`src/rtl/pixel_stream_source.sv`:
```
// Streams a WIDTH x HEIGHT greyscale frame from a 1-cycle-latency frame-buffer read port
// onto an AXI4-Stream master, with tuser marking end-of-line and tlast marking end-of-frame.
module pixel_stream_source #(
    parameter int unsigned DATA_WIDTH             = 8,
    parameter int unsigned IMAGE_WIDTH_SIZE       = 512,
    parameter int unsigned IMAGE_WIDTH_LOG2_SIZE  = 9,
    parameter int unsigned IMAGE_HEIGHT_SIZE      = 512,
    parameter int unsigned IMAGE_HEIGHT_LOG2_SIZE = 9,
    parameter int unsigned ADDR_WIDTH             = 18
) (
    input  logic                  clk_i,
    input  logic                  rst_ni,
    input  logic                  start_i,
    output logic                  busy_o,
    output logic                  done_o,
    output logic                  mem_rd_en_o,
    output logic [ADDR_WIDTH-1:0] mem_rd_addr_o,
    input  logic [DATA_WIDTH-1:0] mem_rd_data_i,
    output logic                  m_axis_tvalid_o,
    output logic [DATA_WIDTH-1:0] m_axis_tdata_o,
    input  logic                  m_axis_tready_i,
    output logic                  m_axis_tuser_o,
    output logic                  m_axis_tlast_o
);

    localparam int unsigned NumPix = IMAGE_WIDTH_SIZE * IMAGE_HEIGHT_SIZE;
    localparam int unsigned EntryW = DATA_WIDTH + 2;
    localparam int unsigned ColW   = IMAGE_WIDTH_LOG2_SIZE;
    localparam int unsigned RowW   = IMAGE_HEIGHT_LOG2_SIZE;

    localparam logic [ADDR_WIDTH-1:0] LastAddr = ADDR_WIDTH'(NumPix - 1);
    localparam logic [ColW-1:0]       LastCol  = ColW'(IMAGE_WIDTH_SIZE - 1);
    localparam logic [RowW-1:0]       LastRow  = RowW'(IMAGE_HEIGHT_SIZE - 1);

    typedef enum logic [1:0] {StIdle, StStream, StDrain, StDone} state_e;

    state_e state_q, state_d;

    logic [ADDR_WIDTH-1:0] addr_q;
    logic [ColW-1:0]       col_q;
    logic [RowW-1:0]       row_q;

    // One-cycle tag pipeline that travels alongside each outstanding read.
    logic rd_vld_q, rd_user_q, rd_last_q;

    logic [EntryW-1:0] fifo_q [0:2];
    logic [1:0]        wr_ptr_q, rd_ptr_q, count_q;

    logic issue, push, pop, eol, eof, last_issue;
    logic [EntryW-1:0] head;

    function automatic logic [1:0] ptr_inc(input logic [1:0] p);
        return (p == 2'd2) ? 2'd0 : p + 2'd1;
    endfunction

    // Registered occupancy only, so tready never reaches mem_rd_en combinationally.
    assign issue      = (state_q == StStream) &&
                        (({1'b0, count_q} + {2'b00, rd_vld_q}) < 3'd3);
    assign push       = rd_vld_q;
    assign pop        = (count_q != 2'd0) && m_axis_tready_i;
    assign eol        = (col_q == LastCol);
    assign eof        = eol && (row_q == LastRow);
    assign last_issue = issue && (addr_q == LastAddr);

    always_ff @(posedge clk_i or negedge rst_ni) begin
        if (!rst_ni) begin
            state_q <= StIdle;
        end else begin
            state_q <= state_d;
        end
    end

    always_comb begin
        state_d = state_q;
        case (state_q)
            StIdle:   if (start_i) state_d = StStream;
            StStream: if (last_issue) state_d = StDrain;
            // Leave as the final beat hands off so done lands the cycle after tlast.
            StDrain:  if (!rd_vld_q && ((count_q == 2'd0) || ((count_q == 2'd1) && pop)))
                          state_d = StDone;
            StDone:   state_d = StIdle;
            default:  state_d = StIdle;
        endcase
    end

    always_comb begin
        busy_o      = (state_q == StStream) || (state_q == StDrain);
        done_o      = (state_q == StDone);
        mem_rd_en_o = issue;
    end

    always_ff @(posedge clk_i or negedge rst_ni) begin
        if (!rst_ni) begin
            addr_q    <= '0;
            col_q     <= '0;
            row_q     <= '0;
            rd_vld_q  <= 1'b0;
            rd_user_q <= 1'b0;
            rd_last_q <= 1'b0;
        end else begin
            if ((state_q == StIdle) && start_i) begin
                addr_q <= '0;
                col_q  <= '0;
                row_q  <= '0;
            end else if (issue) begin
                addr_q <= addr_q + 1'b1;
                if (eol) begin
                    col_q <= '0;
                    row_q <= row_q + 1'b1;
                end else begin
                    col_q <= col_q + 1'b1;
                end
            end
            rd_vld_q  <= issue;
            rd_user_q <= eol;
            rd_last_q <= eof;
        end
    end

    always_ff @(posedge clk_i or negedge rst_ni) begin
        if (!rst_ni) begin
            for (int i = 0; i < 3; i++) fifo_q[i] <= '0;
            wr_ptr_q <= 2'd0;
            rd_ptr_q <= 2'd0;
            count_q  <= 2'd0;
        end else begin
            if (push) begin
                fifo_q[wr_ptr_q] <= {mem_rd_data_i, rd_user_q, rd_last_q};
                wr_ptr_q         <= ptr_inc(wr_ptr_q);
            end
            if (pop) rd_ptr_q <= ptr_inc(rd_ptr_q);
            case ({push, pop})
                2'b10:   count_q <= count_q + 2'd1;
                2'b01:   count_q <= count_q - 2'd1;
                default: count_q <= count_q;
            endcase
        end
    end

    assign head            = fifo_q[rd_ptr_q];
    assign m_axis_tvalid_o = (count_q != 2'd0);
    assign m_axis_tdata_o  = head[EntryW-1:2];
    assign m_axis_tuser_o  = head[1];
    assign m_axis_tlast_o  = head[0];
    assign mem_rd_addr_o   = addr_q;

endmodule

```
`config.mk`:
```
export PLATFORM = asap7
export DESIGN_NAME = pixel_stream_source
export DESIGN_NICKNAME = d
export VERILOG_FILES = /design/src/rtl/pixel_stream_source.sv
export SDC_FILE = /design/constraint.sdc
export NUM_CORES = 1
export LEC_CHECK = 0
export BUFFER_PORTS_ARGS = -buffer_cell BUFx2_ASAP7_75t_R
export CORE_MARGIN = 2.5
export CORE_UTILIZATION = 30
export CORNER = TC
export CTS_CLUSTER_DIAMETER = 40
export CTS_CLUSTER_SIZE = 20
export DETAILED_ROUTE_END_ITERATION = 16
export GPL_ROUTABILITY_DRIVEN = 0
export SETUP_SLACK_MARGIN = 5.0
export SLEW_MARGIN = 10
export SYNTH_ARGS = -nofsm -noshare
export SYNTH_HDL_FRONTEND = slang
export SYNTH_SLANG_ARGS = --single-unit
```
`constraint.sdc`:
```
# times in ps, capacitances in fF
create_clock -name clk_i -period 400 [get_ports clk_i]
set_input_delay 60 -clock clk_i [delete_from_list [all_inputs] [get_ports clk_i]]
set_output_delay 60 -clock clk_i [all_outputs]
set_load 10 [all_outputs]
```
==> impl_metrics.tcl, run 1 <==
set metrics [dict create \
    status "finished clean" \
    ys.flop_type "DFFASRHQNx1" \
    yosys.area_share.adder_pct 0 \
    clock_skew_ps 4.13 \
    clk_latency_ps 64 \
    r2r_end "fifo_q[21]" \
    htree_num_levels 3 \
    maxSlewViolCount 0 \
    crit_path_top_delay_cell "DFFASRHQNx1" \
    clock_path_buffers 2 \
    diodes 0 \
    viasPerCell 6.53 \
    fin_setup_tns_ps 0 \
    synth_most_common_cell "DFFASRHQNx1" \
    cts_root_buffer "BUFx4" \
    setup_ws_ps 33.2 \
    yosys_register_bits 77 \
    worst_r2r_path_depth 4 \
    yosysTopAreaCellShare_pct 48.2 \
    path_clk_slew_ps 25 \
    netlist_top_cells_count "DFFASRHQNx1, INVx1, AO21x1" \
    track_usage_pct 4.16 \
    place_inst 625 \
    yosys.area_share.simple_pct 23.2 \
    rsz0062_at_grt "no" \
    drt_pass1_iterations 4 \
    grt_overflow 0 \
    cts_tree "done" \
    synthToLayoutAreaGrowth_pct 16.4 \
    rr_startpoint "push" \
    finalNetCount 549 \
    avgSynthCellArea_um2 0.144 \
    synth_comb_area_leader "simple AND/OR/NAND/NOR gates" \
    async_reset_ff_share_pct 100 \
    dr_total_vias 4199 \
    worstMarginPinSlew_ps 185 \
    yosys-top-cells-area "DFFASRHQNx1, AO21x1, INVx1" \
    drv_cap 0 \
    grt_pass1_vias 3885 \
    dp_slack_ps 78.5 \
    powerDensity_nw_per_um2 14500 \
    synth_compound_area_share_pct 17.7 \
    yosysWarnings 1 \
    startpoint "count_q[0]" \
    hold_buffers 0 \
    die_h_um 19.2 \
    grt_pass1_wl_um 2000 \
    cts_buffers 9 \
    drc_errors 0 \
    die_w_um 19.2 \
    worstPathRequired_ps 340 \
    min_path_type "in2async" \
    synth_cell_types 33 \
    die_area_um2 369 \
    final_core_utilization_pct 36.2 \
    drt_iter0_drc 156 \
    critical_path_class "reg2out" \
    cp-start-kind "register" \
    synthXorXnorAreaFrac_pct 2.38 \
    path_cells "AOI21x1 -> OR3x2 -> INVx4 -> BUFx2" \
    hold_violations 0 \
    postSynthCellCount 420 \
    finalWirelength_um 1260 \
    reg2reg_slack_ps 109 \
    period_needed_ps 367 \
    ant_nets 0 \
    crit_fanout 15 \
    power.leakage_nw 46.1 \
    ios 44 \
    wl_per_cell_um 1.96 \
    setup_violations 0 \
    final_cells 643 \
    relSlewSlack_pct 42.3 \
    finalCritPeriodShare_pct 91.7 \
    cts_num_sinks 77 \
    grt_max_degree 49 \
    critical-path-max-stage-delay_ps 84 \
    core-area_um2 195 \
    worst_ep_arrival_time_ps 307 \
    rows 51 \
    dp_hpwl_um 886 \
    yosysTopAreaCell "DFFASRHQNx1" \
    max_freq_mhz 2730 \
    vdd_drop_max_uv 4560 \
    syn_area_um2 60.6 \
    synth-seq-area-share_pct 48.2 \
    port_buffers 43 \
    initial_utilization_pct 31.1 \
    drive_gt1_share_pct 26.1 \
    critPathCaptureType "primary output" \
]
[report_power, final]
part           internal, mW  switching [mW]
registers             0.271          0.0504
logic                 0.212           0.335
clock network        0.0744          0.0801
total                 0.557           0.466
[per-stage QoR]
stage	hold WS (ps)	area (um2)	power, mW
2_1_floorplan	38.8	63.9	0.803
3_3_place_gp	63.0	68.5	0.867
3_5_place_dp	64.1	68.5	0.872
4_1_cts	13.7	70.2	1.03
5_1_grt	11.2	70.5	1.07
6_report	12.3	70.5	1.02
[what timing repair did]
item | 4_1_cts | 5_1_grt
endpoints found under the hold margin | 0 | 0
setup buffers | 0 | 3
endpoints found under the setup margin | 0 | 1
resized for setup | 0 | 1
[flip-flops by register name, indices dropped and copies added (netlist names)]
register / flops
rd_user_q: 1
count_q: 2
state_q: 2
wr_ptr_q: 2
mem_rd_addr_o: 18
push: 1
fifo_q: 30
rd_ptr_q: 2
row_q: 9
rd_last_q: 1
col_q: 9
[worst max path at each step]
stage,to,slack [ps]
finish,mem_rd_en_o,33
global route,m_axis_tdata_o[2],17
CTS,mem_rd_en_o,5
detailed placement,mem_rd_en_o,78
global placement,mem_rd_en_o,84
floorplan,m_axis_tdata_o[2],124
[layer usage]
layer / global-route usage, % / share of wire [%] / vias to the layer above / routed length [um]
M1: - / - / 1579 / -
M2: 9.25 / 39 / 2395 / 488
M3: 7.57 / 47 / 200 / 588
M4: 2.63 / 12 / 25 / 157
M5: 1.00 / 1.9 / 0 / 24
M6: 0 / 0 / 0 / 0
M7: 0 / 0 / - / 0
[area by class of cell]
cell class                 count  area (um2)
fill                         964         124
sequential                    77        29.2
multi-input combinational    257        26.3
timing repair buffer          55        4.24
tie                           77        3.37
tap                          102        2.97
inverter                      60        2.71
clock buffer                  13        1.57
clock inverter                 2       0.175
[critical path, delay by kind of cell, from the launching register on]
| family | cells | cell delay [ps] |
|---|---|---|
| DFF | 1 | 84 |
| and+or+nand+nor | 1 | 57 |
| buffers and inverters | 2 | 79 |
| AOI/OAI and AO/OA | 1 | 19 |
[layout by cell type, fill, tap and decap left out, types with 2 or more instances in the layout]
master       netlist  layout
AOI21x1            4       4
INVx4              2       4
AND5x1             4       4
BUFx4              0       9
BUFx2             15      44
AND3x1            17      17
XNOR2x2            6       6
NAND2x1           23      23
BUFx10             0       2
OR2x2              5       5
OR5x1              9       9
OR3x2              1       2
AO21x1            47      47
OA211x2           18      18
AND4x1             6       6
AO21x2             2       2
BUFx3              4      11
NOR2x1            26      26
OA21x2             7       7
AND2x2            18      18
INVx1             58      58
XOR2x2             3       3
OAI21x1           14      14
TIEHIx1            1      77
AO31x2             6       6
NOR3x1             4       4
DFFASRHQNx1       77      77
OR3x1             21      20
AND3x2             2       2
OR4x1             12      12
[cell families (layout without fill, tap and decap cells)]
kind of cell / Yosys count / count (layout)
AO/OA/AOI/OAI: 99 / 99
flip-flops: 77 / 77
buffers and inverters: 85 / 130
XOR/XNOR: 9 / 9
other: 1 / 77
AND/OR/NAND/NOR: 149 / 149
Note: power is estimated with default switching activity, not from simulation.
==> inputs of run 2 (changes only) <==
Settings changed: MAX_ROUTING_LAYER set to M5.
==> run 2 against run 1 <==
Net effect: global-route usage grew 1.2 points; power shrank 0.99%; combinational power is essentially flat; clock skew shrank 0.61 ps; critical path depth is the same; first-iteration DRC count shrank 13%; wire length shrank 0.48%.
==> impl_metrics.tcl, run 2 (synthesis gave the netlist of run 1 again) <==
set metrics [dict create \
    top_register "fifo_q" \
    holdWs_ps 13.7 \
    combPwrFrac_pct 54.0 \
    grt_pass1_wl_um 1970 \
    grt_overflow 0 \
    critPathCaptureType "primary output" \
    powerDensity_nw_per_um2 14400 \
    intPower_mw 0.548 \
    final_core_utilization_pct 36.1 \
    finalCritPeriodShare_pct 91.7 \
    clock_skew_ps 3.52 \
    drv_cap 0 \
    hold_violations 0 \
    relSlewSlack_pct 40.7 \
    finalWirelength_um 1250 \
    finalNetCount 549 \
    clock_path_buffers 2 \
    grt_pass1_vias 3872 \
    p_clk_share_pct 14.2 \
    die_h_um 19.2 \
    drt_iter0_drc 135 \
    setup_violations 0 \
    fin_area_um2 70.4 \
    port_buffers 43 \
    worstPathRequired_ps 340 \
    grt_max_degree 49 \
    initial_utilization_pct 31.1 \
    cts_buffers 9 \
    synthToLayoutAreaGrowth_pct 16.2 \
    worst_r2r_path_depth 4 \
    viasPerCell 6.43 \
    min_path_type "in2async" \
    hold_buffers 0 \
    vdd_drop_max_uv 4430 \
    ant_nets 0 \
    dr_total_vias 4140 \
    htree_num_levels 3 \
    largest_reg_flops 30 \
    placed_cell_area_um2 68.5 \
    dp_hpwl_um 883 \
    die_w_um 19.2 \
    period_needed_ps 367 \
    cts_tree "done" \
    path_clk_slew_ps 24 \
    p_sw_mw 0.465 \
    rsz0062_at_grt "no" \
    maxSlewViolCount 0 \
    r2r_end "fifo_q[21]" \
    critical_path_class "reg2out" \
    worst_ep_arrival_time_ps 307 \
    core-area_um2 195 \
    wl_per_cell_um 1.95 \
    cp-start-kind "register" \
    max_freq_mhz 2730 \
    crit_path_top_delay_cell "DFFASRHQNx1" \
    drc_errors 0 \
    track_usage_pct 5.35 \
    p_total_mw 1.01 \
    drive_gt1_share_pct 26.2 \
    swShare_pct 45.9 \
    layout_common_cells "DFFASRHQNx1, TIEHIx1, INVx1, AO21x1, BUFx2" \
    worstMarginPinSlew_ps 190 \
    path_cells "AOI21x1 -> OR3x2 -> INVx4 -> BUFx2" \
    crit_fanout 15 \
    critical-path-max-stage-delay_ps 85 \
    clk_latency_ps 63 \
    drt_pass1_iterations 4 \
    startpoint "count_q[0]" \
    cts_num_sinks 77 \
    die_area_um2 369 \
    rows 51 \
    ios 44 \
    fin_setup_tns_ps 0 \
    power.leakage_nw 45.8 \
    status "finished clean" \
    reg2reg_slack_ps 104 \
    p_seq_share_pct 31.7 \
    cts_root_buffer "BUFx4" \
    diodes 0 \
    rr_startpoint "push" \
]
[run 2: layout make-up]
class,count,area (um2)
Clock inverter,3,0.233
Clock buffer,13,1.41
Timing Repair Buffer,55,4.24
Tie cell,77,3.37
Tap cell,102,2.97
Sequential cell,77,29.2
Inverter,60,2.71
Fill cell,962,124
Multi-Input combinational cell,257,26.3
[run 2: how the worst max path moves through the flow]
stage,slack [ps],end,depth (start not counted)
final,33,mem_rd_en_o,4
after CTS,5,mem_rd_en_o,4
after global placement,84,mem_rd_en_o,4
after detailed placement,80,mem_rd_en_o,4
after floorplan,124,m_axis_tdata_o[2],3
after global routing,18,m_axis_tdata_o[2],4
[run 2: stage by stage]
step / setup slack (ps) / cells
final: 33.3 / 644
after global placement: 83.6 / 625
after floorplan: 124 / 496
after global routing: 17.8 / 644
after detailed placement: 80.0 / 625
after CTS: 5.09 / 641
[run 2: power by group through the flow]
stage                     registers [mW]  logic (mW)  clock network [mW]
final                              0.321       0.547               0.144
after global placement             0.327       0.540                   0
after global routing               0.326       0.574               0.156
after detailed placement           0.329       0.542                   0
after CTS                          0.323       0.545               0.148
after floorplan                    0.318       0.485                   0
[run 2: critical path: cells and delay by family, from the launching register on]
kind	cells	cell delay, ps
simple gates	1	56
compound gates	1	19
buf+inv	2	78
flops	1	85
[run 2: repair_timing]
| item | in CTS | in global routing |
|---|---|---|
| setup buffers | 0 | 3 |
| resized for setup | 0 | 1 |
| setup endpoints to repair | 0 | 1 |
[run 2: per-layer routing]
| metal | vias to the layer above | share of wire (%) | track usage [%] | routed length (um) |
|---|---|---|---|---|
| M1 | 1580 | - | - | - |
| M2 | 2349 | 40 | 9.03 | 500 |
| M5 | 0 | 2.2 | 0.989 | 28 |
| M4 | 16 | 12 | 2.63 | 147 |
| M7 | - | 0 | - | 0 |
| M6 | 0 | 0 | - | 0 |
| M3 | 195 | 46 | 7.53 | 578 |
==> inputs of run 3 (changes only) <==
Settings changed: ABC_AREA set to 1.
==> run 3 against run 2 <==
Net effect: sequential cell count stayed put; power is 5.7% higher; via count is 6.3% lower; synthesized cell count is 2.9% higher; die area is 0.29% lower; sequential power is 17% higher; setup slack better by 0.66 ps; global-route usage is 0.34 points lower; area after synthesis is 0.38% lower; maximum frequency is 0.18% higher; highest routed layer unchanged.
==> impl_metrics.tcl, run 3 <==
set metrics [dict create \
    critical_path_class "reg2out" \
    fin_setup_tns_ps 0 \
    drc_errors 0 \
    r2r_end "mem_rd_addr_o[13]" \
    ant_nets 0 \
    relSlewSlack_pct 39.4 \
    reg2reg_slack_ps 90 \
    status "finished clean" \
    htree_num_levels 3 \
    cts.repair.resized 0 \
    viasPerCell 5.89 \
    synthToLayoutAreaGrowth_pct 17.3 \
    yosys-top-cells-area "DFFASRHQNx1, NOR2x1, AO21x1" \
    top_register "fifo_q" \
    cts_setup_buffers 0 \
    rr_startpoint "state_q[0]" \
    hold_buffers 0 \
    grt_pass1_vias 3686 \
    fill_cells 926 \
    core-area_um2 194 \
    yosysTopAreaCellShare_pct 48.4 \
    die_w_um 19.2 \
    drive_gt1_share_pct 20.5 \
    grt_overflow 0 \
    layout_common_cells "DFFASRHQNx1, TIEHIx1, INVx1, NOR2x1, AO21x1" \
    syn_area_um2 60.4 \
    synth_most_common_cell "DFFASRHQNx1" \
    register_area_um2 29.2 \
    async_reset_ff_share_pct 100 \
    finalCritPeriodShare_pct 91.5 \
    synth_cell_types 29 \
    clk_latency_ps 66 \
    vdd_drop_max_uv 4170 \
    grt_max_degree 78 \
    yosysTopAreaCell "DFFASRHQNx1" \
    max_freq_mhz 2730 \
    finalNetCount 564 \
    worstMarginPinSlew_ps 194 \
    powerDensity_nw_per_um2 15100 \
    dr_total_vias 3881 \
    ys.flop_type "DFFASRHQNx1" \
    cts_tree "done" \
    die_area_um2 368 \
    grt_pass1_wl_um 1850 \
    avgSynthCellArea_um2 0.140 \
    postSynthCellCount 432 \
    rsz0062_at_grt "no" \
    port_buffers 43 \
    cts_num_sinks 77 \
    die_h_um 19.2 \
    maxSlewViolCount 0 \
    crit_fanout 11 \
    yosys_register_bits 77 \
    synth-seq-area-share_pct 48.4 \
    worst_ep_arrival_time_ps 306 \
    ios 44 \
    path_clk_slew_ps 27 \
    rows 51 \
    track_usage_pct 5.00 \
    cts_buffers 9 \
    hold_violations 0 \
    p_total_mw 1.07 \
    worstPathRequired_ps 340 \
    clock_skew_ps 4.29 \
    worst_r2r_path_depth 9 \
    yosysWarnings 1 \
    setup_violations 0 \
    largest_reg_flops 30 \
    multiInputGateArea_um2 26.2 \
    drv_cap 0 \
    drt_pass1_iterations 3 \
    power.leakage_nw 49.0 \
    period_needed_ps 366 \
    diodes 0 \
    initial_utilization_pct 31.1 \
    cp-start-kind "register" \
    dp_hpwl_um 828 \
    finalWirelength_um 1130 \
    critPathCaptureType "primary output" \
    netlist_top_cells_count "DFFASRHQNx1, INVx1, NOR2x1" \
    clock_path_buffers 2 \
    wl_per_cell_um 1.72 \
    drt_iter0_drc 99 \
    cts_root_buffer "BUFx4" \
    min_path_type "in2async" \
]
-- run 3: critical path, cell delays in order (launching register included) --
cell and delay (ps):
DFFASRHQNx1 70, INVx1 51, NOR2x2 40, AO221x1 40
BUFx2 36
-- run 3: area by class of cell --
cell class	instances	share of cell area [%]
Inverter	78	4.90
Tap cell	102	4.20
Clock inverter	7	1.30
Sequential cell	77	41.2
Multi-Input combinational cell	260	37.1
Tie cell	77	4.76
Clock buffer	9	1.30
Timing Repair Buffer	49	5.25
-- run 3: logic make-up after synthesis --
family,Yosys count,share of synthesized area (%)
AND/OR/NAND/NOR,161,25.3
buffers and inverters,94,8.19
AO/OA/AOI/OAI,91,15.9
flip-flops,77,48.4
XOR/XNOR,8,2.13
other,1,0.0725
-- run 3: per-layer routing --
layer  wire length [um]  vias up  global-route usage, %
M1                    -     1538                      -
M2                  468     2170                   8.65
M3                  540      146                   7.24
M4                   92       27                   1.86
M5                   31        0                   1.05
M6                    0        0                      -
M7                    0        -                      -
-- run 3: how the worst max path moves through the flow --
stage	start	end	slack [ps]	cells after the start
final	rd_ptr_q[1]	m_axis_tdata_o[2]	34	4
after global routing	rd_ptr_q[1]	m_axis_tdata_o[1]	18	4
after CTS	rd_ptr_q[1]	m_axis_tdata_o[2]	13	4
after detailed placement	rd_ptr_q[1]	m_axis_tdata_o[2]	90	4
after global placement	rd_ptr_q[1]	m_axis_tdata_o[2]	97	4
after floorplan	state_q[0]	col_q[6]	135	8
-- run 3: per-stage QoR --
step	std cells	hold slack [ps]	cell area (um2)	setup slack, ps	utilization (%)
6_report	659	8.15	70.8	34.0	36.5
3_3_place_gp	643	59.0	68.9	97.1	35.5
3_5_place_dp	643	60.0	68.9	90.2	35.5
4_1_cts	659	10.5	70.7	13.0	36.5
5_1_grt	659	7.28	70.8	17.5	36.5
2_1_floorplan	508	38.8	63.7	135	-
-- run 3: report_power, final --
group / internal, mW / total [mW] / switching (mW)
Sequential: 0.308 / 0.377 / 0.0693
Clock: 0.0514 / 0.146 / 0.0947
Combinational: 0.192 / 0.546 / 0.354
